===== config.mk =====
export PLATFORM = asap7
export DESIGN_NAME = mem_stage_bus_ctrl_flat
export DESIGN_NICKNAME = d
export VERILOG_FILES = /design/src/rtl/mem_stage_bus_ctrl_if.sv /design/src/rtl/mem_stage_bus_ctrl.sv /design/src/flat_wrapper.sv
export SDC_FILE = /design/constraint.sdc
export NUM_CORES = 1
export LEC_CHECK = 0
export ABC_AREA = 1
export BUFFER_PORTS_ARGS = -buffer_cell BUFx2_ASAP7_75t_R
export CAP_MARGIN = 20
export CORE_MARGIN = 1.5
export CORE_UTILIZATION = 46
export CORNER = BC
export DETAILED_ROUTE_END_ITERATION = 8
export PLACE_DENSITY = 0.78
export SKIP_LAST_GASP = 1
export SYNTH_ARGS = -nofsm -noshare
export SYNTH_HDL_FRONTEND = slang
export SYNTH_SLANG_ARGS = --single-unit

===== constraint.sdc =====
# times in ps, capacitances in fF
create_clock -name clk -period 160 [get_ports clk]
set_input_delay 16 -clock clk [delete_from_list [all_inputs] [get_ports clk]]
set_output_delay 16 -clock clk [all_outputs]
set_load 5 [all_outputs]

===== src/rtl/mem_stage_bus_ctrl_if.sv =====
// Data RAM bus between the MEM-stage controller (master) and the memory (slave).
// Uses a req/addr_ok/data_ok handshake with word-aligned addresses and byte enables.
interface mem_stage_bus_ctrl_if #(
    parameter int unsigned ADDR_WIDTH = 32,
    parameter int unsigned DATA_WIDTH = 32
);
    logic                  ram_req;
    logic                  ram_wr;
    logic [3:0]            ram_sel;
    logic [ADDR_WIDTH-1:0] ram_addr;
    logic [DATA_WIDTH-1:0] ram_wdata;
    logic                  ram_addr_ok;
    logic                  ram_data_ok;
    logic [DATA_WIDTH-1:0] ram_rdata;

    modport master (
        output ram_req, ram_wr, ram_sel, ram_addr, ram_wdata,
        input  ram_addr_ok, ram_data_ok, ram_rdata
    );

    modport slave (
        input  ram_req, ram_wr, ram_sel, ram_addr, ram_wdata,
        output ram_addr_ok, ram_data_ok, ram_rdata
    );
endinterface


===== src/rtl/mem_stage_bus_ctrl.sv =====
// MEM-stage data-bus controller: turns EX loads/stores into bus transactions, generates
// byte lanes, flags misaligned addresses and stalls the pipeline until the access completes.
module mem_stage_bus_ctrl #(
    parameter int unsigned ADDR_WIDTH = 32,
    parameter int unsigned DATA_WIDTH = 32
) (
    input  logic                  clk,
    input  logic                  rst,
    input  logic                  stall_current_stage,
    input  logic                  flush,
    input  logic                  mem_read_flag_in,
    input  logic                  mem_write_flag_in,
    input  logic [1:0]            mem_size_in,
    input  logic [ADDR_WIDTH-1:0] address_in,
    input  logic [DATA_WIDTH-1:0] mem_write_data_in,
    mem_stage_bus_ctrl_if.master  ram,
    output logic [3:0]            mem_sel_out,
    output logic [DATA_WIDTH-1:0] ram_read_data_out,
    output logic                  stall_request,
    output logic                  adel_out,
    output logic                  ades_out
);

    typedef enum logic [2:0] {StIdle, StReq, StWait, StDrain, StDone} state_e;

    state_e                state_q, state_d;
    logic [3:0]            sel;
    logic [DATA_WIDTH-1:0] wdata;
    logic                  misaligned;
    logic                  access;
    logic                  issue;
    logic                  capture;

    logic                  wr_q;
    logic [3:0]            sel_q;
    logic [ADDR_WIDTH-1:0] addr_q;
    logic [DATA_WIDTH-1:0] wdata_q;
    logic [DATA_WIDTH-1:0] rdata_q;

    // Reserved size 3 falls into the word branch.
    always_comb begin
        sel        = 4'b1111;
        wdata      = mem_write_data_in;
        misaligned = 1'b0;
        unique case (mem_size_in)
            2'd0: begin
                sel   = 4'b0001 << address_in[1:0];
                wdata = {4{mem_write_data_in[7:0]}};
            end
            2'd1: begin
                sel        = address_in[1] ? 4'b1100 : 4'b0011;
                wdata      = {2{mem_write_data_in[15:0]}};
                misaligned = address_in[0];
            end
            default: misaligned = |address_in[1:0];
        endcase
    end

    assign access      = (mem_read_flag_in | mem_write_flag_in) & ~misaligned & ~flush;
    assign mem_sel_out = sel;
    assign adel_out    = mem_read_flag_in & misaligned;
    assign ades_out    = mem_write_flag_in & misaligned;

    always_comb begin
        state_d = state_q;
        issue   = 1'b0;
        capture = 1'b0;
        unique case (state_q)
            StIdle: begin
                if (access) begin
                    state_d = StReq;
                    issue   = 1'b1;
                end
            end
            StReq: begin
                if (ram.ram_addr_ok) begin
                    if (ram.ram_data_ok) begin
                        state_d = flush ? StIdle : StDone;
                        capture = ~flush;
                    end else begin
                        state_d = flush ? StDrain : StWait;
                    end
                end else if (flush) begin
                    state_d = StIdle;
                end
            end
            StWait: begin
                if (ram.ram_data_ok) begin
                    state_d = flush ? StIdle : StDone;
                    capture = ~flush;
                end else if (flush) begin
                    state_d = StDrain;
                end
            end
            StDrain: begin
                if (ram.ram_data_ok) state_d = StIdle;
            end
            StDone: begin
                if (flush || !stall_current_stage) state_d = StIdle;
            end
            default: state_d = StIdle;
        endcase
    end

    always_ff @(posedge clk) begin
        if (!rst) begin
            state_q <= StIdle;
            wr_q    <= 1'b0;
            sel_q   <= 4'b0000;
            addr_q  <= '0;
            wdata_q <= '0;
            rdata_q <= '0;
        end else begin
            state_q <= state_d;
            // Bus attributes are latched once at issue so they stay stable while in REQ.
            if (issue) begin
                wr_q    <= mem_write_flag_in;
                sel_q   <= sel;
                addr_q  <= {address_in[ADDR_WIDTH-1:2], 2'b00};
                wdata_q <= wdata;
            end
            if (capture && !wr_q) rdata_q <= ram.ram_rdata;
        end
    end

    assign ram.ram_req     = (state_q == StReq);
    assign ram.ram_wr      = wr_q;
    assign ram.ram_sel     = sel_q;
    assign ram.ram_addr    = addr_q;
    assign ram.ram_wdata   = wdata_q;
    assign ram_read_data_out = rdata_q;

    assign stall_request = ((state_q == StIdle) && access) || (state_q == StReq) ||
                           (state_q == StWait) || (state_q == StDrain);

endmodule


===== src/flat_wrapper.sv =====
// flat-port wrapper written by rule: the top's interface ports become plain ports
module mem_stage_bus_ctrl_flat 
#(
    parameter int unsigned ADDR_WIDTH = 32,
    parameter int unsigned DATA_WIDTH = 32
)
  (clk, rst, stall_current_stage, flush, mem_read_flag_in, mem_write_flag_in, mem_size_in, address_in, mem_write_data_in, mem_sel_out, ram_read_data_out, stall_request, adel_out, ades_out, ram_ram_req, ram_ram_wr, ram_ram_sel, ram_ram_addr, ram_ram_wdata, ram_ram_addr_ok, ram_ram_data_ok, ram_ram_rdata);
  mem_stage_bus_ctrl_if #(.ADDR_WIDTH(ADDR_WIDTH), .DATA_WIDTH(DATA_WIDTH)) ram_i ();
  input  logic clk;
  input  logic rst;
  input  logic stall_current_stage;
  input  logic flush;
  input  logic mem_read_flag_in;
  input  logic mem_write_flag_in;
  input  logic [1:0] mem_size_in;
  input  logic [ADDR_WIDTH-1:0] address_in;
  input  logic [DATA_WIDTH-1:0] mem_write_data_in;
  output logic [3:0] mem_sel_out;
  output logic [DATA_WIDTH-1:0] ram_read_data_out;
  output logic stall_request;
  output logic adel_out;
  output logic ades_out;
  output wire logic [$bits(ram_i.ram_req)-1:0] ram_ram_req;
  output wire logic [$bits(ram_i.ram_wr)-1:0] ram_ram_wr;
  output wire logic [$bits(ram_i.ram_sel)-1:0] ram_ram_sel;
  output wire logic [$bits(ram_i.ram_addr)-1:0] ram_ram_addr;
  output wire logic [$bits(ram_i.ram_wdata)-1:0] ram_ram_wdata;
  input wire logic [$bits(ram_i.ram_addr_ok)-1:0] ram_ram_addr_ok;
  input wire logic [$bits(ram_i.ram_data_ok)-1:0] ram_ram_data_ok;
  input wire logic [$bits(ram_i.ram_rdata)-1:0] ram_ram_rdata;
  assign ram_ram_req = ram_i.ram_req;
  assign ram_ram_wr = ram_i.ram_wr;
  assign ram_ram_sel = ram_i.ram_sel;
  assign ram_ram_addr = ram_i.ram_addr;
  assign ram_ram_wdata = ram_i.ram_wdata;
  assign ram_i.ram_addr_ok = ram_ram_addr_ok;
  assign ram_i.ram_data_ok = ram_ram_data_ok;
  assign ram_i.ram_rdata = ram_ram_rdata;
  mem_stage_bus_ctrl #(.ADDR_WIDTH(ADDR_WIDTH), .DATA_WIDTH(DATA_WIDTH)) u_core (.clk(clk), .rst(rst), .stall_current_stage(stall_current_stage), .flush(flush), .mem_read_flag_in(mem_read_flag_in), .mem_write_flag_in(mem_write_flag_in), .mem_size_in(mem_size_in), .address_in(address_in), .mem_write_data_in(mem_write_data_in), .ram(ram_i), .mem_sel_out(mem_sel_out), .ram_read_data_out(ram_read_data_out), .stall_request(stall_request), .adel_out(adel_out), .ades_out(ades_out));
endmodule

== Word level (Yosys, flattened, before mapping) ==
Index checks and enable logic that the tools add are counted.
W data, S select, Z words.

* Flip-flop bits (word level): 102
* Memory bits (writable): 0
* Bits in read-only memories: 0
* Bits in latches: 0
* Memories kept: 0
* Output and inout port bits: 109

* Multiply operators: 0
* Bitwise logic cells: 7
* $add $sub $neg: 0
* Reductions and logical operators: 12
* Equal/unequal tests: 10
* Shift operators: 1
* Muxes and demuxes: 20
* Magnitude comparators: 0
* Divide/modulo/power cells: 0

{| class="wikitable"
|+ Operators by type and width
! kind !! number
|-
| $pmux W32 S2 || 1
|-
| $mux W3 || 9
|-
| $pmux W3 S5 || 1
|-
| $pmux W4 S2 || 1
|-
| $eq A3 B2 Y1 const B || 2
|-
| $mux W1 || 5
|-
| $reduce_and A5 Y1 || 1
|-
| $and A1 B1 Y1 || 4
|-
| $logic_or A1 B1 Y1 || 4
|-
| $mux W4 || 1
|-
| $ne A2 B1 Y1 const B || 2
|-
| $pmux W1 S2 || 2
|-
| $shl A1 B2 Y4 const A || 1
|-
| $eq A3 B1 Y1 const B || 1
|-
| $eq A3 B3 Y1 const B || 1
|-
| $logic_not A3 Y1 || 1
|-
| $ne A3 B2 Y1 const B || 1
|-
| $ne A3 B3 Y1 const B || 1
|-
| $eq A2 B1 Y1 const B || 1
|-
| $logic_and A1 B1 Y1 || 2
|-
| $logic_not A1 Y1 || 2
|-
| $logic_not A2 Y1 || 1
|-
| $ne A2 B2 Y1 const B || 1
|-
| $not A1 Y1 || 2
|-
| 2 further kinds || 2
|}

== Logic depth before layout (Yosys ltp) ==
Gate-level depths: netlist of run 1.

* Word-level depth: 9
* Depth in mapped cells: 10

== Worst setup path before layout of run 1 ==
No wires, ideal clock.

* Path type: reg2reg
* Start: reg u_core.state_q[2]
* End: reg u_core.wdata_q[2], in the netlist u_core.ram.ram_wdata[2]
* Path slack: -25.4 ps
* Clock period less this slack: 185.4 ps
* Path buffers: 3
* Data arrival time: 170.5 ps
* Stages on the path, launching flop included: 11
* Path through: DFFHQNx1 BUFx4f INVx2 NOR2x1 INVx2 NOR2x2 INVx2 BUFx6f BUFx12f OAI21x1 AOI21x1

* Word-level cells in the longest chain between the ends: 2

{| class="wikitable"
|+ Ends and longest elaborated chain
! element !! RTL line !! text
|-
| from (decl) || mem_stage_bus_ctrl.sv:26 || <nowiki>state_e state_q, state_d;</nowiki>
|-
| from (signal assigned) || mem_stage_bus_ctrl.sv:107 || <nowiki>state_q <= StIdle;</nowiki>
|-
| from (signal assigned) || mem_stage_bus_ctrl.sv:114 || <nowiki>state_q <= state_d;</nowiki>
|-
| $logic_not A3 Y1 || mem_stage_bus_ctrl.sv:68 || <nowiki>unique case (state_q)</nowiki>
|-
| $mux W1 || mem_stage_bus_ctrl.sv:68 ||
|-
| to (signal assigned) || mem_stage_bus_ctrl.sv:120 || <nowiki>wdata_q <= wdata;</nowiki>
|-
| to (decl) || mem_stage_bus_ctrl.sv:37 || <nowiki>logic [DATA_WIDTH-1:0] wdata_q;</nowiki>
|}

No other way between the ends.
A chain may end at the register's enable or synchronous reset.

== Worst setup path after layout of run 1 ==
* Start: reg u_core.state_q[0]
* End: reg u_core.rdata_q[16], in the netlist u_core.ram_read_data_out[16]

* Word-level cells in the longest chain between the ends: 3
* Elaborated cells on any way between the ends: 4
* Classes of those cells: eq/ne (2); mux (1); reduce/logical (1)

{| class="wikitable"
|+ Ends and longest elaborated chain
! element !! RTL line !! text
|-
| $eq A3 B2 Y1 / $eq A3 B1 Y1 (equally long branches) || mem_stage_bus_ctrl.sv:68 ||
|-
| $pmux W1 S2 * || mem_stage_bus_ctrl.sv:68 ||
|-
| $logic_and A1 B1 Y1 * || mem_stage_bus_ctrl.sv:122 || <nowiki>if (capture && !wr_q) rdata_q <= ram.ram_rdata;</nowiki>
|-
| to (signal assigned) || mem_stage_bus_ctrl.sv:122 ||
|-
| to (decl) || mem_stage_bus_ctrl.sv:38 || <nowiki>logic [DATA_WIDTH-1:0] rdata_q;</nowiki>
|}

Mark *: on every way between the ends. The rest lies on a longest branch, timed or not.

==> metrics.md, run 1 <==
| Metric | Value |
|---|---|
| Number of H-tree levels | 3 |
| Post-route ant nets | 0 |
| Routed wl M4 | roughly 300 um |
| Gr ovfl total | 0 |
| M3 routed WL | 1050 um |
| Initial drt markers | 70 |
| Placeable core area | between 150 and 200 um^2 |
| Crit-path max FO | 19 |
| Failing checks | negative setup slack |
| DRC viols | 0 |
| Yosys top cell area share | 39.5% |
| Status | finished, violations left |
| Routability cong. | around 0.55 |
| Seq pwr share | 38.3% |
| First-pass GRT wire length | ~3500 um |
| Die width | about 16 um |
| Worst-Skew Late Latency | 50 ps |
| Cell count after placement | 935 |
| Finish-stage setup viols | approximately 100 |
| Unrepaired setup endpoints after global routing | yes |
| Fin. Hold Viols | 0 |
| Clk sinks | a little over 100 |
| Vias | about 7,000 |
| Tot Pwr | about 3 mW |
| Actual slew at the worst max-slew pin | 84.1 ps |
| GRT Util Overall | around 11% |
| Final cycle utilization of the critical path | 120% |
| Mapped Area | approximately 75 um^2 |
| DP Wirelength | approximately 1400 um |
| Worst-case reg-to-reg path depth | 9 |
| Share of layout cells above drive strength 1 | a little over half |
| Critical path launch point type | register |
| Row count | 46 |
| Skew final | 3.84 ps |
| Fill cells | 674 |
| Area Growth Syn to Fin | 56.0% |
| Crit. End Element | register |
| Int Pwr | about 2.0 mW |
| Leakage | 79.2 nW |
| Sequential share of the synthesized area | approximately two fifths |
| Clock Root Buffer | BUFx4 |
| Clock share of power | 21.7% |
| Effective utilization at floorplan | 47.6% |
| Sw Share | between 30% and 40% |
| WP data arrival | ~230 ps |
| Setup slack after layout | -32.1 ps |
| Final Critical Period | 192 ps |
| Critical Path RT | ~200 ps |
| Largest net degree at the start of global routing | 38 |
| Yosys warning total | 1 |
| Die Area | between 200 and 250 um^2 |
| Slew headroom | 73.7% |
| Clock tree buffer depth | 2 |
| Max-cap viol count | 0 |
| Via density | 6.00 |
| Setup Crit Path Kind | reg2reg |
| Register area | between 20 and 30 um^2 |
| Hold Crit Depth | 5 |
| Nets | ~1,200 |
| Diodes inserted | 0 |
| Post-Layout Cell Count | about 1,200 |
| # IOs | between 200 and 250 |
| Fmax | 5.21 GHz |
| Max IR drop VDD | 0.00868 V |
| Largest cells by area after synthesis | DFFHQNx1, AOI21x1, OAI21x1 |
| Min-delay worst type | in2reg |
| Drt first pass iters | 3 |
| Avg WL per Cell | roughly 2 um |
| M2 Routed Length | 776 um |
| Count of cell types in the netlist | 25 |
| Area of the multi-input gates | roughly 35 um^2 |
| WL final | 2260 um |
| Combinational share of power | 40.1% |
| Post-synthesis register bit count | between 100 and 150 |
| CTS tree | built |
| Post-Synthesis Cells | between 600 and 700 |
| PD cells | about 26,000 mW/mm^2 |
| Final max-slew violation count | 0 |
| Vert. Die Dim | approximately 16 um |
| Switch Pwr | 1.02 mW |
| Num CTS Buffers | 9 |
| Number of port buffers | approximately 210 |
| Clock transition at path regs | between 20 and 25 ps |
| Top routing layer used | M5 |
| Largest area contributor in the netlist | DFFHQNx1 |
| Synthesized area per cell | 0.122 um^2 |
| Vias in the first global route | about 6,800 |
## metal layers
layer / track usage, % / vias up
M7: 0 / -
M2: 22.7 / 3515
M3: 22.0 / 547
M1: - / 2790
M6: 0 / 0
M4: 4.45 / 114
M5: 4.15 / 0
## cell usage in the layout, fill, tap and decap left out, drive strengths merged, types with 2 or more instances in the layout
master,count
AND2,40
AND3,7
AO21,34
AOI21,71
AOI22,7
BUF,489
DFFHQN,102
INV,139
NAND2,27
NAND3,3
NOR2,57
OA21,18
OAI21,71
TIELO,2
## path summary, 6_finish.rpt
| kind | end | startpoint | slack, ps |
|---|---|---|---|
| max | u_core.ram_read_data_out[16] | u_core.state_q[0] | -32 |
| min | u_core.state_q[0] | ram_ram_addr_ok | 2 |
| max reg2reg | u_core.ram_read_data_out[16] | u_core.state_q[0] | -32 |
| min reg2reg | u_core.ram.ram_addr[13] | u_core.ram.ram_addr[13] | 36 |
## final cells by class
class                           count  share of cell area, %
Clock buffer                       13                   1.61
Clock inverter                      3                  0.211
Inverter                          135                   5.12
Multi-Input combinational cell    337                   30.0
Sequential cell                   102                   25.3
Tap cell                           92                   2.28
Tie cell                            2                 0.0744
Timing Repair Buffer              476                   35.2
Timing Repair inverter              1                  0.124
## power groups by stage
stage          Sequential [mW]  Combinational, mW  Clock, mW
6_report                  1.17               1.23      0.662
5_1_grt                   1.18               1.27      0.689
4_1_cts                   1.17               1.20      0.664
3_5_place_dp              1.21              0.907          0
3_3_place_gp              1.21              0.903          0
2_1_floorplan             1.20              0.666          0
## repair_timing
item / in CTS / in global routing
pin swaps: 58 / 28
endpoints found under the hold margin: 87 / 1
gates resized for setup: 86 / 7
hold buffers: 163 / 1
setup endpoints to repair: 104 / 104
cloned: 13 / 0
setup buffers: 33 / 4
## critical path: stages (launching register included)
cell and delay [ps]:
DFFHQNx1 42, BUFx3 18, BUFx6f 13, NOR2x2 10, NAND2x2 8, AOI21x1 16
NAND2x2 14, BUFx6f 21, AND2x2 22, NOR2x1 9
## cells in the mapped netlist
library cell    n
INVx1         131
TIELOx1         1
BUFx4f          3
BUFx4           1
AND2x2         40
NAND2x2         4
AO21x1         34
BUFx5           2
NAND3x1         3
BUFx3          13
NAND2x1        23
OA21x2         18
DFFHQNx1      102
AO22x1          1
AND3x1          7
NOR2x1         54
BUFx12f         4
NOR2x2          3
BUFx2          13
AOI22x1         7
AOI211x1        1
AOI21x1        71
OAI21x1        71
BUFx6f          5
INVx2           4
## flip-flops by register name, indices dropped and copies added, names as in the netlist
signal	cells
u_core.ram.ram_wr	1
u_core.ram.ram_sel	4
u_core.ram_read_data_out	32
u_core.ram.ram_addr	30
u_core.state_q	3
u_core.ram.ram_wdata	32
## cells by family after synthesis
group | count (synthesis) | synth area share [%]
other | 1 | 0.0580
and+or+nand+nor | 134 | 16.4
buffers and inverters | 176 | 14.0
AOI/OAI and AO/OA | 203 | 30.1
DFF | 102 | 39.5
## per-stage QoR
step	area (um^2)	utilization, %	setup TNS (ps)	setup slack, ps	hold WS [ps]
final	118	74.3	-2114	-32.1	1.57
after detailed placement	94.7	59.9	-1613	-21.5	32.8
after floorplan	76.5	-	-1627	-22.5	18.4
after global placement	94.7	59.9	-1452	-18.5	32.4
after CTS	117	73.9	-1673	-24.0	0.0483
after global routing	118	74.3	-2787	-37.6	0.375
Note: power is estimated with default switching activity, not from simulation.
==> inputs of run 2 (changes only) <==
CELL_PAD_IN_SITES_DETAIL_PLACEMENT = 0   (was default)
CELL_PAD_IN_SITES_GLOBAL_PLACEMENT = 1   (was default)
CORE_UTILIZATION = 35   (was 46)
PLACE_DENSITY = default   (was 0.78)
PLACE_DENSITY_LB_ADDON = 0.1   (was default)
==> run 2 against run 1 <==
Net effect: the run still ends with negative setup slack unresolved; via count shrank 4.4%; design area about the same; critical path type unchanged; clock skew down 0.85 ps; critical endpoint is now u_core.ram.ram_addr[4]; utilization decreased by 18 points; sequential share of layout area about the same; largest cell class unchanged.
==> metrics.md, run 2 (synthesis results as in run 1) <==
| Metric | Value |
|---|---|
| Status | finished, violations left |
| Failing checks | negative setup slack |
| Leakage | around 80 nW |
| Max stage delay cell, worst path | DFFHQNx2 |
| Clock Root Buffer | BUFx4 |
| Number of H-tree levels | 3 |
| Placeable core area | roughly 210 um^2 |
| Crit path largest cell delay | approximately 52 ps |
| Routability cong. | ~0.55 |
| WL final | approximately 2200 um |
| Switch Pwr | about 0.98 mW |
| Clock tree buffer depth | 2 |
| Row count | between 50 and 60 |
| Worst R2R End | u_core.ram.ram_addr[4] |
| Final instance area | 117 um^2 |
| Die Area | roughly 310 um^2 |
| Post-Layout Cell Count | 1,173 |
| DRC viols | 0 |
| Actual slew at the worst max-slew pin | about 67 ps |
| Commonest non-fill, non-tap cell in the layout | BUFx2 |
| CTS tree | built |
| Register area | approximately 30 um^2 |
| Final Critical Period | around 190 ps |
| Crit path to | u_core.ram.ram_addr[4] |
| Clock transition at path regs | around 22 ps |
| Max-cap viol count | 0 |
| Clk sinks | around 100 |
| Fmax | approximately 5.3 GHz |
| Post-route ant nets | 0 |
| Gr ovfl total | 0 |
| Fill cells | between 1,000 and 1,500 |
| Area Growth Syn to Fin | 55.9% |
| Combinational share of power | 40.1% |
| Top routing layer used | M5 |
| # IOs | about 220 |
| Crit-path max FO | 8 |
| Placed inst area | roughly 95 um^2 |
| Worst path cell trace | BUFx6f, INVx4, NOR2x2, INVx2, NOR2x2, INVx5, BUFx24, OAI21x1, AOI21x1 |
| Vert. Die Dim | between 15 and 20 um |
| Max IR drop VDD | about 0.0064 V |
| GRT Util Overall | ~8.5% |
| Tot Pwr | ~2.9 mW |
| Setup crit start | u_core.state_q[2] |
| Slew headroom | about four fifths |
| Worst-case reg-to-reg path depth | 9 |
| Sw Share | roughly 34% |
| WP data arrival | about 230 ps |
| Reg2reg setup slack | -28 ps |
| Pre-CTS worst setup slack | -24.2 ps |
| Fin. Hold Viols | 0 |
| WHS | 1.64 ps |
| Avg WL per Cell | around 1.9 um |
| Seq pwr share | approximately two fifths |
| Final max-slew violation count | 0 |
| Finish-stage setup viols | ~100 |
| Critical Path RT | just under 200 ps |
| Diodes inserted | 0 |
| Final cycle utilization of the critical path | 118% |
| DP Wirelength | around 1600 um |
| Worst-Skew Late Latency | between 40 and 50 ps |
| Drt first pass iters | 4 |
| Unrepaired setup endpoints after global routing | yes |
| Setup Crit Path Kind | reg2reg |
| Die width | approximately 18 um |
| Most used cell along the critical path | NOR2x2 |
| Cell count after placement | approximately 950 |
| Nets | 1,170 |
| First-pass GRT wire length | 3500 um |
| Min-delay worst type | in2reg |
| Largest net degree at the start of global routing | 38 |
| Effective utilization at floorplan | 36.0% |
| PD cells | 24,600 mW/mm^2 |
| Via density | around 5.7 |
| Routed wl M4 | between 200 and 250 um |
| Share of layout cells above drive strength 1 | 53.0% |
| Vias | between 6,000 and 7,000 |
| Crit. End Element | register |
| Initial drt markers | 84 |
| Skew final | about 3.0 ps |
| Critical path launch point type | register |
| Int Pwr | roughly 1.9 mW |
| Setup slack after layout | -28.3 ps |
| Number of port buffers | roughly 210 |
| M2 Routed Length | around 870 um |
| Clock share of power | between 10% and 20% |
| Commonest cells after routing, fill and taps aside | BUFx2, INVx1, DFFHQNx1 |
| Num CTS Buffers | 9 |
| M3 routed WL | between 1000 and 1500 um |
| Area of the multi-input gates | about 36 um^2 |
| Worst r2r src | u_core.state_q[2] |
| Vias in the first global route | between 6,000 and 7,000 |
[run 2: worst min path at each step]
stage                               startpoint                           end  slack, ps  cells after the start
after detailed placement     ram_ram_rdata[18]  u_core.ram_read_data_out[18]         32                      3
after global routing             address_in[6]        u_core.ram.ram_addr[6]       0.08                      5
after global placement       ram_ram_rdata[21]  u_core.ram_read_data_out[21]         32                      3
after floorplan                 address_in[10]       u_core.ram.ram_addr[10]         18                      2
after CTS                       address_in[27]       u_core.ram.ram_addr[27]      0.002                      5
final                     mem_write_data_in[8]      u_core.ram.ram_wdata[24]          2                      4
[run 2: area by class of cell]
type	count	share of cell area, %
Clock inverter	3	0.186
Sequential cell	102	25.3
Multi-Input combinational cell	337	30.9
Timing Repair Buffer	476	34.4
Tie cell	2	0.0745
Tap cell	106	2.63
Inverter	135	5.15
Timing Repair inverter	1	0.0993
Clock buffer	11	1.22
[run 2: through the flow]
step | utilization [%] | setup TNS [ps]
after floorplan | - | -1627
after global placement | 45.6 | -1653
after detailed placement | 45.6 | -1886
after CTS | 55.1 | -1883
after global routing | 56.1 | -2584
final | 56.1 | -1983
[run 2: worst max-delay path, delay by kind of cell (launching register included)]
kind | cells | cell delay, ps
DFF | 1 | 52
AOI/OAI and AO/OA | 2 | 21
buffers and inverters | 5 | 75
and+or+nand+nor | 2 | 23
[run 2: layer usage]
metal	global-route usage [%]	vias to the layer above
M2	18.6	3411
M7	0	-
M3	16.3	346
M1	-	2788
M4	3.85	116
M5	2.78	0
M6	0	0
[run 2: power by group through the flow]
stage          registers [mW]  logic [mW]  clock network, mW
2_1_floorplan            1.20       0.666                  0
3_3_place_gp             1.21       0.913                  0
3_5_place_dp             1.21       0.918                  0
4_1_cts                  1.17        1.14              0.570
5_1_grt                  1.18        1.21              0.599
6_report                 1.17        1.16              0.559
[run 2: repair_timing]
item | 4_1_cts | 5_1_grt
hold buffers | 167 | 5
pin swaps | 35 | 49
setup endpoints to repair | 104 | 105
cloned | 14 | 0
hold endpoints to repair | 86 | 5
resized for setup | 64 | 23
setup buffers | 18 | 6
==> inputs of run 3 (changes only) <==
CORE_UTILIZATION = 41   (was 35)
TNS_END_PERCENT = 1   (was default)
clock period = 220 ps   (was 160 ps; I/O delays follow)
==> run 3 against run 2 <==
Net effect: the flow now finishes without violations; combinational power down 44%; sequential cell count unchanged; sequential power down 27%; design area decreased by 12%; utilization grew 1.9 points; critical path type unchanged; largest power group unchanged.
==> metrics.md, run 3 (synthesis results as in run 1) <==
| Metric | Value |
|---|---|
| Via density | between 5 and 6 |
| DRC viols | 0 |
| Avg WL per Cell | roughly 1.8 um |
| Vert. Die Dim | approximately 17 um |
| # IOs | 215 |
| Placed inst area | just over 90 um^2 |
| Nets | 1,062 |
| Final max-slew violation count | 0 |
| Die width | roughly 17 um |
| Fin. Hold Viols | 0 |
| Fill cells | ~1,000 |
| Vias in the first global route | 6,091 |
| Commonest non-fill, non-tap cell in the layout | BUFx2 |
| Final Critical Period | approximately 220 ps |
| Setup crit start | u_core.state_q[2] |
| Reg2reg setup slack | just under 5 ps |
| WHS | between 1.5 and 2 ps |
| Fmax | 4.65 GHz |
| Share of layout cells above drive strength 1 | a little under half |
| Setup TNS Final | 0 ps |
| First-pass GRT wire length | just over 3000 um |
| DP Wirelength | around 1500 um |
| Effective utilization at floorplan | a little over two fifths |
| Largest net degree at the start of global routing | 43 |
| Crit. End Element | register |
| Routed wl M4 | between 200 and 250 um |
| Unrepaired setup endpoints after global routing | no |
| Clock tree buffer depth | 2 |
| Max-cap viol count | 0 |
| M2 Routed Length | roughly 730 um |
| Vias | between 6,000 and 7,000 |
| Row count | 49 |
| Initial drt markers | between 100 and 150 |
| Critical path launch point type | register |
| Crit-path max FO | 22 |
| PD cells | a little under 20,000 mW/mm^2 |
| M3 routed WL | ~820 um |
| Critical Path RT | between 200 and 300 ps |
| Area Growth Syn to Fin | 37.3% |
| Clock transition at path regs | ~22 ps |
| Max IR drop VDD | ~0.0043 V |
| WL final | 1870 um |
| Actual slew at the worst max-slew pin | between 70 and 80 ps |
| Drt first pass iters | 4 |
| Number of H-tree levels | 3 |
| Diodes inserted | 0 |
| Clk sinks | just over 100 |
| Die Area | roughly 270 um^2 |
| Routability cong. | ~0.55 |
| GRT Util Overall | approximately 8.3% |
| Skew final | between 3 and 4 ps |
| Placeable core area | roughly 180 um^2 |
| WP data arrival | 256 ps |
| Post-route ant nets | 0 |
| Slew headroom | approximately 75% |
| Postcts setup bufs | 0 |
| Worst r2r src | u_core.state_q[2] |
| CTS tree | built |
| Gr ovfl total | 0 |
| Final instance area | around 100 um^2 |
| Status | complete, no violations |
| Final cycle utilization of the critical path | a little over nine tenths |
| Worst-Skew Late Latency | around 50 ps |
| Commonest cells after routing, fill and taps aside | BUFx2, INVx1, DFFHQNx1 |
| Finish-stage setup viols | 0 |
| Clock Root Buffer | BUFx4 |
| Num CTS Buffers | 9 |
| Leakage | around 59 nW |
| Hold path start | rst |
| Number of port buffers | about 210 |
| Setup Crit Path Kind | reg2reg |
| Min-delay worst type | in2reg |
## run 3: cell type report
class | count | area (um^2) | share of cell area [%]
tie | 2 | 0.0875 | 0.0845
tap | 98 | 2.86 | 2.76
clock buffer | 14 | 2.13 | 2.06
inverter | 135 | 5.98 | 5.78
sequential | 102 | 29.8 | 28.8
timing repair buffer | 369 | 27.4 | 26.5
clock inverter | 2 | 0.190 | 0.183
multi-input combinational | 337 | 35.1 | 33.9
## run 3: final timing paths
path | to | depth (start not counted)
setup / recovery | u_core.ram_read_data_out[2] | 9
hold / removal | u_core.ram_read_data_out[9] | 3
setup reg to reg | u_core.ram_read_data_out[2] | 9
hold reg to reg | u_core.ram.ram_addr[9] | 1
## run 3: critical path, stage by stage, from the launching register on
cell,delay (ps)
DFFHQNx1,60
NAND2x2,20
NOR2x2,16
NAND2x2,13
AOI21x1,13
NAND2x2,14
BUFx3,31
OAI21x1,10
BUFx2,17
NOR2x1,6
## run 3: metrics by stage
stage	power (mW)	setup WS (ps)	util, %	cells
2_1_floorplan	1.34	34.6	-	617
3_3_place_gp	1.48	12.7	50.9	902
3_5_place_dp	1.49	10.8	50.9	902
4_1_cts	2.03	4.57	57.8	1056
5_1_grt	2.08	0.0531	57.9	1059
6_report	2.01	4.89	57.9	1059
## run 3: timing repair
action,4_1_cts,5_1_grt
hold buffers,138,3
endpoints found under the hold margin,75,2
gates resized for setup,0,2
setup endpoints to repair,0,2
## run 3: metal layers
| metal | global-route usage (%) | up-vias | part of all wire (%) |
|---|---|---|---|
| M1 | - | 2574 | - |
| M2 | 18.4 | 3089 | 39 |
| M3 | 15.6 | 392 | 44 |
| M4 | 3.88 | 117 | 12 |
| M5 | 3.08 | 0 | 5.3 |
| M6 | 0 | 0 | 0 |
| M7 | 0 | - | 0 |
## run 3: power breakdown
group / internal (mW) / total, mW / switching [mW]
Sequential: 0.803 / 0.856 / 0.0523
Clock: 0.263 / 0.505 / 0.242
Combinational: 0.273 / 0.653 / 0.380
Total: 1.34 / 2.01 / 0.674
